--- src/rtl/bit_mem_pkg.sv ---
// Shared op codes and FSM state encoding for the bit-memory controller.
package bit_mem_pkg;

  typedef enum logic [2:0] {
    OP_MOVC = 3'd0,
    OP_SETB = 3'd1,
    OP_CLR  = 3'd2,
    OP_CPL  = 3'd3,
    OP_MOVB = 3'd4,
    OP_ANL  = 3'd5,
    OP_ORL  = 3'd6,
    OP_ANLN = 3'd7
  } op_e;

  typedef enum logic [2:0] {
    ST_IDLE = 3'd0,
    ST_RD   = 3'd1,
    ST_EVAL = 3'd2,
    ST_WR   = 3'd3,
    ST_DONE = 3'd4
  } state_e;

  // Ops whose result does not depend on the stored bit go straight to WR.
  function automatic logic op_is_write_only(input logic [2:0] op);
    return (op == OP_SETB) || (op == OP_CLR) || (op == OP_MOVB);
  endfunction

endpackage

--- src/rtl/bit_op_alu.sv ---
// Combinational write-bit and carry-result computation for one bit op.
module bit_op_alu
  import bit_mem_pkg::*;
(
  input  logic [2:0] op,
  input  logic       cin,
  input  logic       rbit,
  output logic       wbit,
  output logic       cout
);

  always_comb begin
    wbit = 1'b0;
    cout = 1'b0;
    case (op)
      OP_MOVC: cout = rbit;
      OP_SETB: begin wbit = 1'b1;  cout = 1'b1;  end
      OP_CLR:  begin wbit = 1'b0;  cout = 1'b0;  end
      OP_CPL:  begin wbit = ~rbit; cout = ~rbit; end
      OP_MOVB: begin wbit = cin;   cout = cin;   end
      OP_ANL:  cout = cin & rbit;
      OP_ORL:  cout = cin | rbit;
      OP_ANLN: cout = cin & ~rbit;
      default: cout = 1'b0;
    endcase
  end

endmodule

--- src/rtl/bit_mem_ctrl.sv ---
// Sequencer for single-bit read/modify/write operations on a 1-bit-wide memory.
//   state | meaning
//   IDLE  | waiting for req; operands latched on acceptance
//   RD    | read strobe on the memory
//   EVAL  | registered read data captured into rbit
//   WR    | write strobe with the computed bit
//   DONE  | done pulse, cout updated
module bit_mem_ctrl
  import bit_mem_pkg::*;
#(
  parameter int ADDRWIDTH = 3
) (
  input  logic                 clk,
  input  logic                 rst,
  input  logic                 req,
  input  logic [2:0]           op,
  input  logic [ADDRWIDTH-1:0] addr,
  input  logic                 cin,
  output logic                 busy,
  output logic                 done,
  output logic                 cout,
  output logic                 mem_cs_n,
  output logic                 mem_rw,
  output logic [ADDRWIDTH-1:0] mem_addr,
  output logic                 mem_din,
  input  logic                 mem_dout
);

  state_e               state;
  logic [2:0]           op_q;
  logic [ADDRWIDTH-1:0] addr_q;
  logic                 cin_q;
  logic                 rbit;

  logic [2:0] alu_op;
  logic       alu_cin;
  logic       alu_rbit;
  logic       alu_wbit;
  logic       alu_cout;

  // Outputs are registered on entry to each state, so the ALU sees the live
  // request in IDLE and the live read data in EVAL; mem_dout is used nowhere else.
  assign alu_op   = (state == ST_IDLE) ? op  : op_q;
  assign alu_cin  = (state == ST_IDLE) ? cin : cin_q;
  assign alu_rbit = (state == ST_EVAL) ? mem_dout : rbit;
  assign mem_addr = addr_q;

  bit_op_alu u_alu (
    .op   (alu_op),
    .cin  (alu_cin),
    .rbit (alu_rbit),
    .wbit (alu_wbit),
    .cout (alu_cout)
  );

  always_ff @(posedge clk or posedge rst) begin
    if (rst) begin
      state    <= ST_IDLE;
      busy     <= 1'b0;
      done     <= 1'b0;
      cout     <= 1'b0;
      mem_cs_n <= 1'b1;
      mem_rw   <= 1'b1;
      mem_din  <= 1'b0;
      rbit     <= 1'b0;
      op_q     <= OP_MOVC;
      addr_q   <= '0;
      cin_q    <= 1'b0;
    end else begin
      case (state)
        ST_IDLE: begin
          done <= 1'b0;
          if (req) begin
            op_q   <= op;
            addr_q <= addr;
            cin_q  <= cin;
            busy   <= 1'b1;
            if (op_is_write_only(op)) begin
              state    <= ST_WR;
              mem_cs_n <= 1'b0;
              mem_rw   <= 1'b0;
              mem_din  <= alu_wbit;
            end else begin
              state    <= ST_RD;
              mem_cs_n <= 1'b0;
              mem_rw   <= 1'b1;
            end
          end
        end
        ST_RD: begin
          state    <= ST_EVAL;
          mem_cs_n <= 1'b1;
          mem_rw   <= 1'b1;
        end
        ST_EVAL: begin
          rbit <= mem_dout;
          if (op_q == OP_CPL) begin
            state    <= ST_WR;
            mem_cs_n <= 1'b0;
            mem_rw   <= 1'b0;
            mem_din  <= alu_wbit;
          end else begin
            state <= ST_DONE;
            done  <= 1'b1;
            cout  <= alu_cout;
          end
        end
        ST_WR: begin
          state    <= ST_DONE;
          mem_cs_n <= 1'b1;
          mem_rw   <= 1'b1;
          done     <= 1'b1;
          cout     <= alu_cout;
        end
        ST_DONE: begin
          state <= ST_IDLE;
          done  <= 1'b0;
          busy  <= 1'b0;
        end
        default: begin
          state    <= ST_IDLE;
          busy     <= 1'b0;
          done     <= 1'b0;
          mem_cs_n <= 1'b1;
          mem_rw   <= 1'b1;
        end
      endcase
    end
  end

endmodule

--- config.mk ---
export PLATFORM = asap7
export DESIGN_NAME = bit_mem_ctrl
export DESIGN_NICKNAME = d
export VERILOG_FILES = /design/src/rtl/bit_mem_pkg.sv /design/src/rtl/bit_op_alu.sv /design/src/rtl/bit_mem_ctrl.sv
export SDC_FILE = /design/constraint.sdc
export NUM_CORES = 1
export LEC_CHECK = 0
export BUFFER_PORTS_ARGS = -buffer_cell BUFx2_ASAP7_75t_R
export CORE_MARGIN = 3
export CORE_UTILIZATION = 30
export CORNER = WC
export DETAILED_ROUTE_END_ITERATION = 8
export GPL_TIMING_DRIVEN = 0
export PLACE_DENSITY_LB_ADDON = 0.05
export SYNTH_ARGS = -nofsm -noshare
export SYNTH_HDL_FRONTEND = slang
export SYNTH_SLANG_ARGS = --single-unit
--- constraint.sdc ---
# times in ps, capacitances in fF
create_clock -name clk -period 350 [get_ports clk]
set_input_delay 87.5 -clock clk [delete_from_list [all_inputs] [get_ports clk]]
set_output_delay 87.5 -clock clk [all_outputs]
set_load 5 [all_outputs]
--- asap7_excerpts/config.mk ---
# Some lines of asap7/config.mk
# The design's config.mk overrides what is set with ?=.
export DONT_USE_CELLS          = *x1p*_ASAP7* *xp*_ASAP7*
export DONT_USE_CELLS          += SDF* ICG*
export MIN_ROUTING_LAYER       ?= M2
export MIN_CLK_ROUTING_LAYER   ?= M4
export MAX_ROUTING_LAYER       ?= M7
--- asap7_excerpts/tech.lef ---
# Some lines of asap7/lef/asap7_tech_1x_201209.lef
LAYER M1
  TYPE ROUTING ;
  DIRECTION VERTICAL ;
  PITCH 0.036 ;
  WIDTH 0.018 ;
END M1
LAYER M2
  TYPE ROUTING ;
  DIRECTION HORIZONTAL ;
  WIDTH 0.018 ;
  PITCH 0.045 0.036 ;
END M2
LAYER M3
  TYPE ROUTING ;
  DIRECTION VERTICAL ;
  PITCH 0.036 ;
  WIDTH 0.018 ;
END M3
LAYER M4
  TYPE ROUTING ;
  DIRECTION HORIZONTAL ;
  PITCH 0.048 ;
  WIDTH 0.024 ;
END M4
LAYER M5
  TYPE ROUTING ;
  DIRECTION VERTICAL ;
  PITCH 0.048 ;
  WIDTH 0.024 ;
END M5
LAYER M6
  TYPE ROUTING ;
  DIRECTION HORIZONTAL ;
  PITCH 0.064 ;
  WIDTH 0.032 ;
END M6
LAYER M7
  TYPE ROUTING ;
  DIRECTION VERTICAL ;
  PITCH 0.064 ;
  WIDTH 0.032 ;
  TYPE ROUTING ;
  DIRECTION VERTICAL ;
END M7
# Some lines of asap7/lef/asap7sc7p5t_28_R_1x_220121a.lef
SITE asap7sc7p5t
  CLASS CORE ;
  SIZE 0.054 BY 0.270 ;
END asap7sc7p5t
--- asap7_excerpts/setRC.tcl ---
# Some lines of asap7/setRC.tcl
# kohm/um and fF/um, for estimates until the routed wires are extracted.
set_layer_rc -layer M2 -resistance 4.62311E-02 -capacitance 1.84542E-01
set_layer_rc -layer M3 -resistance 3.63251E-02 -capacitance 1.53955E-01
set_layer_rc -layer M4 -resistance 2.03083E-02 -capacitance 1.89434E-01
set_layer_rc -layer M5 -resistance 1.93005E-02 -capacitance 1.71593E-01
set_layer_rc -layer M6 -resistance 1.18619E-02 -capacitance 1.76146E-01
set_layer_rc -layer M7 -resistance 1.25311E-02 -capacitance 1.47030E-01
set_wire_rc -signal -resistance 3.23151E-02 -capacitance 1.73323E-01
set_wire_rc -clock -resistance 5.13971E-02 -capacitance 1.44549E-01
--- asap7_excerpts/cells.lib ---
/* An excerpt, not the whole library; the values are those that the flow read. Cells: for some kinds
   of gate, the type with the most total area after synthesis (run 1). It also covers part of the
   worst setup path after synthesis (run 1). Delay tables are given for some arcs of that path, cut
   to the rows and columns near its slews and loads. Where several tables fit an arc's edges, the
   slowest sets its delay; tables that set no delay on this path are left out. Units and nominal
   conditions, the same in each file, are given once. Everything else is left out. */
/* asap7/lib/NLDM/asap7sc7p5t_AO_RVT_SS_nldm_211120.lib.gz */
library (asap7sc7p5t_AO_RVT_SS_nldm_211120) {
  delay_model : table_lookup;
  capacitive_load_unit (1,ff);
  leakage_power_unit : "1pW";
  time_unit : "1ps";
  voltage_unit : "1V";
  input_threshold_pct_fall : 50;
  input_threshold_pct_rise : 50;
  nom_temperature : 100;
  nom_voltage : 0.63;
  output_threshold_pct_fall : 50;
  output_threshold_pct_rise : 50;
  slew_lower_threshold_pct_fall : 10;
  slew_lower_threshold_pct_rise : 10;
  slew_upper_threshold_pct_fall : 90;
  slew_upper_threshold_pct_rise : 90;
  operating_conditions (PVT_0P63V_100C) {
    process : 1;
    temperature : 100;
    voltage : 0.63;
  }
  lu_table_template (delay_template_7x7_x1) {
    variable_1 : input_net_transition;
    variable_2 : total_output_net_capacitance;
  }
  cell (AO21x1_ASAP7_75t_R) {
    area : 0.08748;
    leakage_power () {
      value : 1595.57;
    }
    pin (Y) {
      direction : output;
      function : "(A1 * A2) + (B)";
      timing () {
        related_pin : "B";
        timing_sense : positive_unate;
        timing_type : combinational;
        when : "(!A1 * A2)";
        cell_fall (delay_template_7x7_x1) {
          index_1 ("5, 10, 20, 40");
          index_2 ("0.72, 1.44");
          values ( \
            "31.2939, 35.9284", \
            "32.5565, 37.1781", \
            "34.9007, 39.5338", \
            "39.6074, 44.2429" \
          );
        }
      }
    }
    pin (A1) {
      direction : input;
      capacitance : 0.514506;
      rise_capacitance : 0.514506;
      fall_capacitance : 0.50706;
    }
    pin (A2) {
      direction : input;
      capacitance : 0.528252;
      rise_capacitance : 0.528014;
      fall_capacitance : 0.528252;
    }
    pin (B) {
      direction : input;
      capacitance : 0.529141;
      rise_capacitance : 0.525341;
      fall_capacitance : 0.529141;
    }
  }
}
/* asap7/lib/NLDM/asap7sc7p5t_INVBUF_RVT_SS_nldm_220122.lib.gz */
library (asap7sc7p5t_INVBUF_RVT_SS_nldm_211120) {
  cell (INVx1_ASAP7_75t_R) {
    area : 0.04374;
    leakage_power () {
      value : 707.158;
    }
    pin (Y) {
      direction : output;
      function : "!A";
    }
    pin (A) {
      direction : input;
      capacitance : 0.578766;
      rise_capacitance : 0.578766;
      fall_capacitance : 0.578112;
    }
  }
}
/* asap7/lib/NLDM/asap7sc7p5t_OA_RVT_SS_nldm_211120.lib.gz */
library (asap7sc7p5t_OA_RVT_SS_nldm_211120) {
  lu_table_template (delay_template_7x7_x1) {
    variable_1 : input_net_transition;
    variable_2 : total_output_net_capacitance;
  }
  cell (OA211x2_ASAP7_75t_R) {
    area : 0.11664;
    pin (Y) {
      direction : output;
      function : "(A1 * B * C) + (A2 * B * C)";
      timing () {
        related_pin : "A1";
        timing_sense : positive_unate;
        timing_type : combinational;
        cell_fall (delay_template_7x7_x1) {
          index_1 ("20, 40, 80");
          index_2 ("1.44, 2.88");
          values ( \
            "52.2261, 58.3237", \
            "56.8861, 62.9885", \
            "65.9658, 72.1268" \
          );
        }
      }
    }
    pin (A1) {
      direction : input;
      capacitance : 0.452518;
      rise_capacitance : 0.450054;
      fall_capacitance : 0.452518;
    }
    pin (A2) {
      direction : input;
      capacitance : 0.481403;
      rise_capacitance : 0.481403;
      fall_capacitance : 0.480953;
    }
    pin (B) {
      direction : input;
      capacitance : 0.364942;
      rise_capacitance : 0.364942;
      fall_capacitance : 0.359935;
    }
    pin (C) {
      direction : input;
      capacitance : 0.375156;
      rise_capacitance : 0.375156;
      fall_capacitance : 0.368269;
    }
  }
  cell (OA21x2_ASAP7_75t_R) {
    area : 0.10206;
    leakage_power () {
      value : 2495.68;
    }
    pin (Y) {
      direction : output;
      function : "(A1 * B) + (A2 * B)";
    }
    pin (A1) {
      direction : input;
      capacitance : 0.513005;
      rise_capacitance : 0.508331;
      fall_capacitance : 0.513005;
    }
    pin (A2) {
      direction : input;
      capacitance : 0.542924;
      rise_capacitance : 0.542924;
      fall_capacitance : 0.542145;
    }
    pin (B) {
      direction : input;
      capacitance : 0.531608;
      rise_capacitance : 0.531608;
      fall_capacitance : 0.525547;
    }
  }
  cell (OA22x2_ASAP7_75t_R) {
    area : 0.1458;
    pin (Y) {
      direction : output;
      function : "(A1 * B1) + (A1 * B2) + (A2 * B1) + (A2 * B2)";
      timing () {
        related_pin : "B1";
        timing_sense : positive_unate;
        timing_type : combinational;
        when : "(A1 * !A2 * !B2)";
        cell_fall (delay_template_7x7_x1) {
          index_1 ("10, 20");
          index_2 ("1.44, 2.88");
          values ( \
            "40.8486, 46.4798", \
            "43.3539, 48.9814" \
          );
        }
      }
    }
    pin (A1) {
      direction : input;
      capacitance : 0.505509;
      rise_capacitance : 0.501384;
      fall_capacitance : 0.505509;
    }
    pin (A2) {
      direction : input;
      capacitance : 0.543659;
      rise_capacitance : 0.543593;
      fall_capacitance : 0.543659;
    }
    pin (B1) {
      direction : input;
      capacitance : 0.46075;
      rise_capacitance : 0.46075;
      fall_capacitance : 0.460359;
    }
    pin (B2) {
      direction : input;
      capacitance : 0.51334;
      rise_capacitance : 0.51334;
      fall_capacitance : 0.508141;
    }
  }
}
/* asap7/lib/NLDM/asap7sc7p5t_SEQ_RVT_SS_nldm_220123.lib */
library (asap7sc7p5t_SEQ_RVT_SS_nldm_220123) {
  lu_table_template (delay_template_7x7) {
    variable_1 : input_net_transition;
    variable_2 : total_output_net_capacitance;
  }
  cell (DFFASRHQNx1_ASAP7_75t_R) {
    area : 0.37908;
    leakage_power () {
      value : 4004.39;
    }
    pin (QN) {
      direction : output;
      function : "IQN";
      timing () {
        related_pin : "CLK";
        timing_sense : non_unate;
        timing_type : rising_edge;
        cell_fall (delay_template_7x7) {
          index_1 ("5, 10, 20");
          index_2 ("5.76, 11.52");
          values ( \
            "124.444, 157.11", \
            "126.286, 158.988", \
            "129.978, 162.66" \
          );
        }
      }
    }
    pin (CLK) {
      direction : input;
      capacitance : 0.433982;
      rise_capacitance : 0.433982;
      fall_capacitance : 0.433396;
    }
    pin (D) {
      direction : input;
      capacitance : 0.527811;
      rise_capacitance : 0.527811;
      fall_capacitance : 0.521693;
    }
    pin (RESETN) {
      direction : input;
      capacitance : 0.704025;
      rise_capacitance : 0.704025;
      fall_capacitance : 0.701066;
    }
    pin (SETN) {
      direction : input;
      capacitance : 1.02641;
      rise_capacitance : 1.02641;
      fall_capacitance : 1.0259;
    }
    ff (IQN,IQNN) {
      clear : "!SETN";
      clocked_on : "CLK";
      next_state : "!D";
      preset : "!RESETN";
    }
  }
}
/* asap7/lib/NLDM/asap7sc7p5t_SIMPLE_RVT_SS_nldm_211120.lib.gz */
library (asap7sc7p5t_SIMPLE_RVT_SS_nldm_211120) {
  lu_table_template (delay_template_7x7_x1) {
    variable_1 : input_net_transition;
    variable_2 : total_output_net_capacitance;
  }
  cell (NAND2x1_ASAP7_75t_R) {
    area : 0.08748;
    leakage_power () {
      value : 1019.9;
    }
    pin (Y) {
      direction : output;
      function : "(!A) + (!B)";
    }
    pin (A) {
      direction : input;
      capacitance : 0.924899;
      rise_capacitance : 0.924899;
      fall_capacitance : 0.89242;
    }
    pin (B) {
      direction : input;
      capacitance : 0.924444;
      rise_capacitance : 0.924352;
      fall_capacitance : 0.924444;
    }
  }
  cell (NAND3x2_ASAP7_75t_R) {
    area : 0.2916;
    pin (Y) {
      direction : output;
      function : "(!A) + (!B) + (!C)";
      timing () {
        related_pin : "B";
        timing_sense : negative_unate;
        timing_type : combinational;
        cell_rise (delay_template_7x7_x1) {
          index_1 ("80, 160");
          index_2 ("5.76, 11.52");
          values ( \
            "59.6118, 78.7595", \
            "81.3634, 106.662" \
          );
        }
      }
    }
    pin (A) {
      direction : input;
      capacitance : 2.46724;
      rise_capacitance : 2.46419;
      fall_capacitance : 2.46724;
    }
    pin (B) {
      direction : input;
      capacitance : 2.40927;
      rise_capacitance : 2.40927;
      fall_capacitance : 2.32231;
    }
    pin (C) {
      direction : input;
      capacitance : 2.20627;
      rise_capacitance : 2.20627;
      fall_capacitance : 2.10353;
    }
  }
  cell (NOR2x2_ASAP7_75t_R) {
    area : 0.1458;
    pin (Y) {
      direction : output;
      function : "(!A * !B)";
      timing () {
        related_pin : "B";
        timing_sense : negative_unate;
        timing_type : combinational;
        cell_fall (delay_template_7x7_x1) {
          index_1 ("80, 160, 320");
          index_2 ("1.44, 2.88");
          values ( \
            "28.0662, 35.3628", \
            "38.5984, 48.7032", \
            "54.1154, 67.5355" \
          );
        }
      }
    }
    pin (A) {
      direction : input;
      capacitance : 1.81013;
      rise_capacitance : 1.75854;
      fall_capacitance : 1.81013;
    }
    pin (B) {
      direction : input;
      capacitance : 1.92722;
      rise_capacitance : 1.92722;
      fall_capacitance : 1.9247;
    }
  }
}
Word-level counts from Yosys, hierarchy flattened
Index checks and enable logic that the tools add are counted.
W data, S select, Z words.
Storage, ports and cells
  logic and storage cells: 75
  register bits after elaboration: 17
Cells by class
  multiplexer cells: 25
  equality and inequality tests: 19
  bitwise logic cells: 7
  reduce and logical (&&, ||, !) cells: 13
Operator list (number)
  $eq A3 B2 Y1 const B: 6
  $eq A3 B3 Y1 const B: 6
  $mux W1: 12
  $pmux W1 S3: 4
  $pmux W3 S4: 1
  $eq A3 B1 Y1 const B: 3
  $mux W3: 3
  $pmux W1 S8: 1
  $reduce_and A2 Y1: 4
  $logic_not A3 Y1: 2
  $pmux W1 S2: 3
  $ne A2 B1 Y1 const B: 2
  $ne A2 B2 Y1 const B: 2
  $not A1 Y1: 4
  $reduce_and A4 Y1: 1
  $reduce_bool A2 Y1: 2
  $reduce_and A3 Y1: 1
  $reduce_or A3 Y1: 1
  $and A1 B1 Y1: 2
  $logic_or A1 B1 Y1: 2
  $mux W2: 1
  $or A1 B1 Y1: 1

Logic depth before layout (Yosys ltp)
Gate-level depths: netlist (run 1).
  depth in word-level cells: 7
  gate-level depth with buffers: 7
  depth with buffers taken out: 7

Cells and area by module
From an unflattened synthesis (run 1), not the netlist that was laid out.
Unflattened totals
  cells, all modules: 111
  area total of the unflattened synthesis: 15.149 um^2
By module, submodules not included
  bit_mem_ctrl: cells an instance 98, instances 1, area an instance 14.113 um^2
  bit_op_alu: cells an instance 13, instances 1, area an instance 1.035 um^2

Worst setup path before layout (run 1)
No wires, ideal clock.
  path kind: reg-to-reg
  from: register state[2]
  to: register cout
  setup slack: -48.6 ps
  stages on the path, launching flop included: 7
  arrival: 386.4 ps
  cell sequence: DFFASRHQNx1 -> NAND3x2 -> NOR2x2 -> AO21x1 -> OA211x2 -> AO21x1 -> OA22x2
Between the ends
  longest elaborated chain between the ends: 7
Ends and longest elaborated chain
  start: declaration: RTL line bit_mem_ctrl.sv:29  | state_e state;
  start signal: assignment: RTL line bit_mem_ctrl.sv:58  | state <= ST_IDLE;
  start signal: assignment: RTL line bit_mem_ctrl.sv:79  | state <= ST_WR;
  start signal: assignment: RTL line bit_mem_ctrl.sv:84  | state <= ST_RD;
  $eq A3 B2 Y1: RTL line bit_mem_ctrl.sv:45, bit_mem_ctrl.sv:70
  $mux W1
  $not A1 Y1: RTL line bit_op_alu.sv:19, bit_op_alu.sv:23
  $and A1 B1 Y1: RTL line bit_op_alu.sv:23  | OP_ANLN: cout = cin & ~rbit;
  $pmux W1 S8: RTL line bit_op_alu.sv:15  | case (op)
  $mux W1: RTL line bit_mem_ctrl.sv:97  | if (op_q == OP_CPL) begin
  $pmux W1 S2: RTL line bit_mem_ctrl.sv:70  | case (state)
  end signal: assignment: RTL line bit_mem_ctrl.sv:105  | cout <= alu_cout;
  end signal: assignment: RTL line bit_mem_ctrl.sv:113  | cout <= alu_cout;
  end: declaration: RTL line bit_mem_ctrl.sv:21  | output logic cout,
Several ways; a longest one is shown, not always the timed one. The select of a mux whose other input is x is not followed.
A chain may end at the register's enable or synchronous reset.

Worst setup path in the final report (run 1)
  from: register state[0]
  to: register cout
Between the ends
  longest elaborated chain between the ends: 7
Ends and longest elaborated chain
  $eq A3 B2 Y1 (*): RTL line bit_mem_ctrl.sv:45  | assign alu_rbit = (state == ST_EVAL) ? mem_dout : rbit;
  $mux W1 (*)
  net alu_rbit: RTL line bit_mem_ctrl.sv:37  | logic alu_rbit;
  $not A1 Y1: RTL line bit_op_alu.sv:19, bit_op_alu.sv:23
  $and A1 B1 Y1: RTL line bit_op_alu.sv:23
  $pmux W1 S8 (*): RTL line bit_op_alu.sv:15
  $mux W1: RTL line bit_mem_ctrl.sv:97
  $pmux W1 S2 (*): RTL line bit_mem_ctrl.sv:70
The timed path passes the listed nets; every way through them passes the cells marked *. The select of a mux whose other input is x is not followed.

Use of the excerpt's cells after synthesis (run 1)
Instances and area
  DFFASRHQNx1: number 17, total area 6.444 um^2
  OA21x2: number 14, total area 1.429 um^2
  NAND2x1: number 14, total area 1.225 um^2
  INVx1: number 18, total area 0.787 um^2
  AO21x1: number 6, total area 0.525 um^2
  NAND3x2: number 1, total area 0.292 um^2
  OA211x2: number 2, total area 0.233 um^2
  NOR2x2: number 1, total area 0.146 um^2
  OA22x2: number 1, total area 0.146 um^2
  types not in the excerpt (15): number 28, total area 2.916 um^2
  total: number 102, total area 14.143 um^2

Worst setup path after synthesis (run 1), arc by arc
No wires, ideal clock.
Start of the path
  path kind: reg-to-reg
  launch clock arrival: 0.0 ps
Arcs
  DFFASRHQNx1: pins CLK->QN, edges rise->fall, input transition 0.0 ps, fanout 5, output load 6.14 fF, cell delay 124.7 ps, arrival at the output 124.7 ps
  NAND3x2: pins B->Y, edges fall->rise, input transition 90.4 ps, fanout 10, output load 8.45 fF, cell delay 71.8 ps, arrival at the output 196.5 ps
  NOR2x2: pins B->Y, edges rise->fall, input transition 88.5 ps, fanout 2, output load 1.34 fF, cell delay 28.7 ps, arrival at the output 225.2 ps
  AO21x1: pins B->Y, edges fall->fall, input transition 28.4 ps, fanout 3, output load 1.34 fF, cell delay 40.9 ps, arrival at the output 266.0 ps
  OA211x2: pins A1->Y, edges fall->fall, input transition 22.5 ps, fanout 1, output load 0.53 fF, cell delay 49.0 ps, arrival at the output 315.0 ps
  AO21x1: pins B->Y, edges fall->fall, input transition 19.8 ps, fanout 1, output load 0.46 fF, cell delay 33.2 ps, arrival at the output 348.2 ps
  OA22x2: pins B1->Y, edges fall->fall, input transition 13.7 ps, fanout 1, output load 0.52 fF, cell delay 38.2 ps, arrival at the output 386.4 ps
At the end point
  arrival: 386.4 ps
  data required time: 337.7 ps
  setup slack: -48.6 ps

==> results of run 1 <==
-- placed cells by master, fill, tap and decap left out, drive strengths merged --
cell and n:
AO21 6, XNOR2 1, AOI221 1, OR3 4
AND3 1, OR2 1, DFFASRHQN 17, NAND2 15
BUF 46, OR4 1, OA22 1, INV 19
NOR2 2, OA21 14, OA211 2, AND2 4
OAI21 6, TIEHI 17, NAND3 2, AOI21 2
-- state kept, by name, indices dropped and copies added, names as in the netlist --
name      cells
op_q          3
mem_cs_n      1
mem_rw        1
cout          1
state         3
cin_q         1
busy          1
rbit          1
mem_addr      3
done          1
mem_din       1
-- final cells by class --
type / instances / area [um2] / area share (%)
clock buffer: 4 / 0.292 / 1.41
timing repair buffer: 39 / 3.34 / 16.2
buffer: 3 / 0.554 / 2.68
tap: 48 / 1.40 / 6.77
inverter: 19 / 0.860 / 4.16
multi-input combinational: 63 / 7.03 / 34.0
tie: 17 / 0.744 / 3.60
sequential: 17 / 6.44 / 31.2
-- power by group through the flow --
stage / Combinational (uW) / Clock, uW / Sequential [uW]
global route: 256 / 26.2 / 91.1
detailed placement: 186 / 0 / 101
CTS: 235 / 24.4 / 89.9
finish: 243 / 24.0 / 89.6
floorplan: 158 / 0 / 98.2
global placement: 184 / 0 / 100
-- metal layers --
metal / wire length, um / track usage, % / vias to the layer above
M5: 19 / 1.17 / 0
M6: 0 / 0 / 0
M2: 120 / 4.67 / 567
M3: 143 / 4.63 / 34
M1: - / - / 430
M4: 37 / 1.80 / 12
M7: 0 / 0 / -
-- worst max-delay path by stage --
stage	start	to	slack, ps	cells after the start
after floorplan	state[2]$_DFFE_PP0P_	cout$_DFFE_PP0P_	-47	6
after global placement	state[2]$_DFFE_PP0P_	cout$_DFFE_PP0P_	-64	6
after detailed placement	state[2]$_DFFE_PP0P_	cout$_DFFE_PP0P_	-65	6
after CTS	state[0]$_DFFE_PP0P_	cout$_DFFE_PP0P_	-20	8
after global routing	state[2]$_DFFE_PP0P_	cout$_DFFE_PP0P_	-29	8
final	state[0]$_DFFE_PP0P_	cout$_DFFE_PP0P_	-21	8
-- stage by stage --
step                hold WS (ps)  util [%]  area, um2
global route                41.5      46.9       20.7
floorplan                   79.0         -       15.2
finish                      45.9      46.9       20.7
CTS                         45.2      45.6       20.1
detailed placement          82.7      40.8       18.0
global placement            82.3      40.8       18.0
-- logic make-up (layout without fill, tap and decap cells) --
family                    Yosys count  in the layout  synth area share [%]
buffers and inverters              22             65                  8.14
DFF                                17             17                  45.6
xor gates and xnor gates            1              1                  1.13
and+or+nand+nor                    29             30                  20.3
AOI/OAI and AO/OA                  32             32                  24.5
other                               1             17                 0.309
-- what timing repair did --
| action | in CTS | in global routing |
|---|---|---|
| setup endpoints to repair | 9 | 12 |
| setup buffers | 14 | 5 |
| gates cloned | 2 | 0 |
| hold buffers | 0 | 0 |
| pin swaps | 10 | 8 |
| resized for setup | 7 | 3 |
==> impl_metrics.tcl, run 1 <==
set metrics [dict create \
    drt_pass1_iterations 3 \
    hold_depth 2 \
    cp.required_ps 416 \
    diodes 0 \
    dpl.hpwl_um 242 \
    synth.avg_cell_area_um2 0.139 \
    final_cells 210 \
    max_stage_delay_ps 101 \
    routedWlPerCell_um 1.52 \
    cp_cell_sequence "BUFx6f -> NAND2x2 -> OR3x1 -> OA21x2 -> INVx3 -> OA211x2 -> AO21x1 -> OA22x2" \
    yosysTopAreaCell "DFFASRHQNx1" \
    setup-tns-final_ps -55.5 \
    period_needed_ps 371 \
    post-route-drc-count 0 \
    r2r-start "state[0]$_DFFE_PP0P_" \
    reg2reg_to "cout$_DFFE_PP0P_" \
    r2r_cells 8 \
    ys_seq_area_share_pct 45.6 \
    path_class "flop to flop" \
    grt_usage_pct 2.49 \
    crit_fanout 4 \
    setup_violations 4 \
    clk_pin_slew_ps 49 \
    place_ws_ps -65.4 \
    first_global_vias 1053 \
    ys_async_sr_fraction_pct 100 \
    die_y_um 12.9 \
    grt_max_degree 18 \
    synth_top_area_share_pct 45.6 \
    chipWidth_um 12.9 \
    ys_ff_latch 17 \
    power_switching_uw 147 \
    fmaxAchievable_mhz 2700 \
    core_area_um2 44.1 \
    cts_root_buf "BUFx2" \
    via_count 1043 \
    io_pins 20 \
    seq_power_share_pct 25.1 \
    synth_area_um2 14.1 \
    hold_path_end "mem_addr[1]$_DFFE_PP0P_" \
    n_fill_cell 257 \
    ys_warn_count 1 \
    nets 174 \
    htreeDepth 1 \
    synth_common_cells "18 x INVx1, 17 x DFFASRHQNx1, 14 x NAND2x1, 14 x OA21x2" \
    internal_power_uw 209 \
    crit_path_end_kind "flop" \
    hold_class "primary input to flop" \
    violations "setup timing" \
    cts_num_sinks 17 \
    yosys.cell_count.top_type "INVx1" \
    ys_types 24 \
    drive_above_1_share_pct 48.1 \
    path_delay_family "compound AO/OA/AOI/OAI gates" \
    hp-start "addr[1]" \
    post-route-worst-setup-slack_ps -20.8 \
    power_density_mw_per_mm2 17300 \
    cp-start-kind "flop" \
    place_inst 185 \
    gp_congestion 0.486 \
    switching_share_pct 41.2 \
    maxSlewViolCount 0 \
    synth_top_cells_by_area "DFFASRHQNx1 46%, OA21x2 10%, NAND2x1 8.7%, INVx1 5.6%, OAI21x1 4.9%" \
    finalWirelength_um 319 \
    vdd_drop_max_v 0.00271 \
    overflow 0 \
    grt_setup_unrepaired "true" \
    r2r_setup_slack_ps -21 \
    drtIter0Drc 29 \
    clockBufferDepth 2 \
    portBuffers 19 \
    grt_pass1_wl_um 518 \
    power_uw 356 \
    relSlewSlack_pct 24.3 \
    period_share_pct 106 \
    status "finished with violations" \
    cts_buffers 3 \
    crit_arrival_ps 436 \
    clockPowerShare_pct 6.7 \
    combPwrFrac_pct 68.1 \
    hold_violations 0 \
    start_util_pct 32.1 \
    worstMarginPinSlew_ps 242 \
    skew_ps 4.86 \
    synth_cells 102 \
    die-area_um2 166 \
    fp-row-count 24 \
    routed_via_density 4.97 \
    tritoncts "built" \
    ys.flop_type "DFFASRHQNx1" \
    cp_slowest_cell "DFFASRHQNx1" \
    p_leak_uw 0.202 \
    ant_nets 0 \
    syn2layout_area_growth_pct 46.1 \
    critPathBufInv 2 \
    clk_latency_ps 66 \
    max_cap_viol_count 0 \
]
Power figures use the tool's default switching activity.
==> inputs of run 2 (changes only) <==
--- a/config.mk
+++ b/config.mk
@@ -7,7 +7,7 @@
 export LEC_CHECK = 0
 export BUFFER_PORTS_ARGS = -buffer_cell BUFx2_ASAP7_75t_R
 export CORE_MARGIN = 3
-export CORE_UTILIZATION = 30
+export CORE_UTILIZATION = 45
 export CORNER = WC
 export DETAILED_ROUTE_END_ITERATION = 8
 export GPL_TIMING_DRIVEN = 0
==> impl_metrics.tcl, run 2 (synthesis results as in run 1) <==
set metrics [dict create \
    crit_fanout 4 \
    path_class "flop to flop" \
    routedWlPerCell_um 1.50 \
    worstMarginPinSlew_ps 227 \
    relSlewSlack_pct 29.2 \
    clockBufferDepth 2 \
    cp-start-kind "flop" \
    grt_pass1_wl_um 488 \
    final_common_cell "BUFx2" \
    portBuffers 19 \
    fp-row-count 19 \
    dpl.hpwl_um 219 \
    grt_usage_pct 2.84 \
    via_count 1072 \
    clk_latency_ps 67 \
    regArea_um2 6.44 \
    nets 175 \
    start_util_pct 49.6 \
    n_fill_cell 157 \
    io_pins 20 \
    drtIter0Drc 3 \
    power_density_mw_per_mm2 17800 \
    violations "setup timing" \
    drive_above_1_share_pct 48.5 \
    setup_violations 9 \
    skew_ps 6.77 \
    drt_pass1_iterations 2 \
    crit_arrival_ps 438 \
    post-route-drc-count 0 \
    die-area_um2 135 \
    status "finished with violations" \
    vdd_drop_max_v 0.00917 \
    diodes 0 \
    cts_num_sinks 17 \
    final_cell_mix "31 x BUFx2, 18 x INVx1, 17 x DFFASRHQNx1, 17 x TIEHIx1, 14 x OA21x2" \
    period_needed_ps 375 \
    htreeDepth 1 \
    setup-tns-final_ps -149 \
    grt_max_degree 18 \
    postCtsHoldBufs 0 \
    hold_violations 0 \
    first_global_vias 1072 \
    hold_class "primary input to flop" \
    finalWirelength_um 301 \
    overflow 0 \
    clk_pin_slew_ps 49 \
    maxSlewViolCount 0 \
    post-route-worst-setup-slack_ps -24.8 \
    p_leak_uw 0.208 \
    routed_via_density 5.33 \
    ant_nets 0 \
    cts_root_buf "BUFx2" \
    die_y_um 11.6 \
    core_area_um2 28.5 \
    grt_setup_unrepaired "true" \
    max_cap_viol_count 0 \
    place_ws_ps -68.3 \
    syn2layout_area_growth_pct 46.1 \
    cp.required_ps 414 \
    hold_slack_ps 45.4 \
    gp_congestion 0.472 \
    fmaxAchievable_mhz 2670 \
    crit_path_end_kind "flop" \
    cts_buffers 3 \
    period_share_pct 107 \
    multiInputGateArea_um2 7.03 \
    chipWidth_um 11.6 \
    tritoncts "built" \
]
-- run 2: cell types whose count changed in the layout (fill, tap and decap cells not counted), sizes merged --
| cell | previous run | this run |
|---|---|---|
| BUF | 46 | 47 |
-- run 2: final cells by class --
| cell class | instances | share of cell area [%] |
|---|---|---|
| clock buffer | 4 | 2.05 |
| multi-input combinational | 63 | 34.0 |
| timing repair buffer | 40 | 16.9 |
| tie | 17 | 3.60 |
| tap | 38 | 5.36 |
| inverter | 19 | 4.16 |
| sequential | 17 | 31.2 |
| buffer | 3 | 2.68 |
-- run 2: final timing paths --
path / startpoint / to / slack [ps] / depth (start not counted)
max in group asynchronous: rst / mem_rw$_DFFE_PP1P_ / 182 / 2
min in group asynchronous: rst / state[0]$_DFFE_PP0P_ / 68 / 2
hold / removal: addr[2] / mem_addr[2]$_DFFE_PP0P_ / 45 / 2
hold reg to reg: mem_din$_DFFE_PP0P_ / mem_din$_DFFE_PP0P_ / 81 / 1
setup / recovery: state[0]$_DFFE_PP0P_ / cout$_DFFE_PP0P_ / -25 / 8
setup reg to reg: state[0]$_DFFE_PP0P_ / cout$_DFFE_PP0P_ / -25 / 8
-- run 2: what timing repair did --
item,CTS,global route
pin swaps,11,7
setup endpoints to repair,9,14
setup buffers,17,4
gates resized for setup,6,3
cloned,1,0
-- run 2: stage by stage --
step	cell area, um2	instances	utilization, %	total power (uW)
after floorplan	15.2	118	-	256
after global placement	17.7	175	62.1	283
after detailed placement	17.7	175	62.1	285
after CTS	20.2	197	70.8	360
after global routing	20.7	201	72.4	384
final	20.7	201	72.4	369
-- run 2: metal layers --
metal	wire, um	global-route usage (%)	part of all wire (%)	up-vias
M7	0	0	0	-
M2	105	5.10	35	590
M5	16	1.27	5.3	0
M1	-	-	-	432
M4	31	1.78	10	13
M6	0	0	0	0
M3	148	5.75	49	37
-- run 2: worst max-delay path, stage by stage, from the launching register on --
cell         delay, ps
DFFASRHQNx1        102
BUFx6f              40
NAND2x2             21
OR3x1               28
OA21x2              39
INVx3               13
OA211x2             52
AO21x1              35
OA22x2              39
-- run 2: where the power goes --
| group | internal (uW) | switching, uW |
|---|---|---|
| combinational | 126 | 121 |
| clock | 16.2 | 14.5 |
| sequential | 77.3 | 13.6 |
==> inputs of run 3 (changes only) <==
--- a/config.mk
+++ b/config.mk
@@ -9,6 +9,7 @@
 export CORE_MARGIN = 3
 export CORE_UTILIZATION = 45
 export CORNER = WC
+export CTS_BUF_LIST = BUFx4_ASAP7_75t_R
 export DETAILED_ROUTE_END_ITERATION = 8
 export GPL_TIMING_DRIVEN = 0
 export PLACE_DENSITY_LB_ADDON = 0.05
==> impl_metrics.tcl, run 3 (synthesis results as in run 1) <==
set metrics [dict create \
    power_switching_uw 147 \
    dpl.hpwl_um 219 \
    start_util_pct 49.6 \
    routedWlPerCell_um 1.54 \
    portBuffers 19 \
    grt_pass1_wl_um 504 \
    via_count 1042 \
    internal_power_uw 211 \
    wl_m3_um 150 \
    final_cells 196 \
    r2r_setup_slack_ps -19 \
    cp.required_ps 395 \
    first_global_vias 1082 \
    fp-row-count 19 \
    wl_m4_um 33 \
    highest_layer "M5" \
    diodes 0 \
    post-route-drc-count 0 \
    setup_violations 5 \
    vdd_drop_max_v 0.00909 \
    skew_ps 4.22 \
    hold_class "primary input to flop" \
    cp-start-kind "flop" \
    final_cell_mix "25 x BUFx2, 18 x INVx1, 17 x DFFASRHQNx1, 17 x TIEHIx1, 14 x OA21x2" \
    worstMarginPinSlew_ps 230 \
    routed_via_density 5.32 \
    hold_violations 0 \
    place_ws_ps -68.3 \
    maxSlewViolCount 0 \
    switching_share_pct 41.1 \
    overflow 0 \
    p_leak_uw 0.199 \
    drtIter0Drc 19 \
    die-area_um2 135 \
    period_share_pct 105 \
    htreeDepth 1 \
    io_pins 20 \
    path_class "flop to flop" \
    grt_usage_pct 2.92 \
    crit_fanout 4 \
    core_area_um2 28.5 \
    violations "setup timing" \
    chipWidth_um 11.6 \
    cp_cell_sequence "BUFx6f -> NAND2x2 -> OR3x1 -> OA21x2 -> BUFx2 -> AND2x2 -> AO21x1 -> OA22x2" \
    nets 170 \
    grt_max_degree 18 \
    cts_buffers 3 \
    wl_m2_um 102 \
    period_needed_ps 369 \
    clockPowerShare_pct 7.7 \
    clk_pin_slew_ps 32 \
    ant_nets 0 \
    die_y_um 11.6 \
    post-route-worst-setup-slack_ps -18.7 \
    max_cap_viol_count 0 \
    place_inst 175 \
    combPwrFrac_pct 66.9 \
    seq_power_share_pct 25.4 \
    cts_num_sinks 17 \
    cts_root_buf "BUFx4" \
    clockBufferDepth 2 \
    crit_arrival_ps 414 \
    crit_path_end_kind "flop" \
    fmaxAchievable_mhz 2710 \
    finalWirelength_um 302 \
    clk_latency_ps 74 \
    drt_pass1_iterations 2 \
    gp_congestion 0.472 \
    cp_slowest_cell "DFFASRHQNx1" \
    grt_setup_unrepaired "true" \
    max_stage_delay_ps 97 \
    final_common_cell "BUFx2" \
    syn2layout_area_growth_pct 43.0 \
    power_density_mw_per_mm2 17700 \
    drive_above_1_share_pct 47.5 \
    status "finished with violations" \
    tritoncts "built" \
    relSlewSlack_pct 28.1 \
]
[run 3: changes by cell type in the layout (fill, tap and decap cells not counted), sizes merged]
cell	delta
INV	+1
BUF	-6
[run 3: worst max-delay path, delay by kind of cell, from the launching register on]
family                 cells  cell delay [ps]
flip-flops                 1               97
AO/OA/AOI/OAI              3               95
buffers and inverters      2               72
AND/OR/NAND/NOR            3               75
[run 3: layer usage]
| metal | track usage [%] | vias to the layer above |
|---|---|---|
| M4 | 1.78 | 13 |
| M2 | 5.35 | 562 |
| M7 | 0 | - |
| M6 | 0 | 0 |
| M1 | - | 422 |
| M5 | 1.18 | 0 |
| M3 | 5.93 | 45 |
[run 3: layout make-up]
class                           instances  area, um2
Tap cell                               38       1.11
Inverter                               19      0.860
Buffer                                  3      0.554
Fill cell                             172       8.31
Clock inverter                          1     0.0583
Sequential cell                        17       6.44
Clock buffer                            3      0.306
Tie cell                               17      0.744
Timing Repair Buffer                   35       3.11
Multi-Input combinational cell         63       7.04
[run 3: power by group through the flow]
stage          sequential (uW)  clock [uW]  combinational, uW
2_1_floorplan             98.2           0                158
3_3_place_gp               100           0                183
3_5_place_dp               100           0                185
4_1_cts                   91.2        27.4                233
5_1_grt                   92.7        29.0                252
6_report                  91.0        27.4                240
[run 3: what timing repair did]
action                     in CTS  in global routing
hold buffers                    0                  0
setup endpoints to repair       9                 12
pin swaps                       4                  7
setup buffers                  14                  1
gates resized for setup         7                  5
gates cloned                    2                  0
[run 3: path summary, 6_finish.rpt]
path                                 startpoint                      end  cells after the start
max reg2reg                state[0]$_DFFE_PP0P_         cout$_DFFE_PP0P_                      8
min in group asynchronous                   rst  mem_addr[0]$_DFFE_PP0P_                      2
max in group asynchronous                   rst       mem_rw$_DFFE_PP1P_                      2
min reg2reg                 mem_din$_DFFE_PP0P_      mem_din$_DFFE_PP0P_                      1
max                        state[0]$_DFFE_PP0P_         cout$_DFFE_PP0P_                      8
min                                     addr[1]  mem_addr[1]$_DFFE_PP0P_                      2
[run 3: stage by stage]
step                utilization, %  area, um2  power, uW  setup TNS [ps]  hold WS [ps]
floorplan                        -       15.2        256           -82.2          79.0
global placement              62.1       17.7        283            -165          82.0
detailed placement            62.1       17.7        285            -176          83.1
CTS                           69.7       19.9        352           -59.4          44.7
global route                  70.9       20.2        374            -145          42.0
finish                        70.9       20.2        358           -67.8          44.2
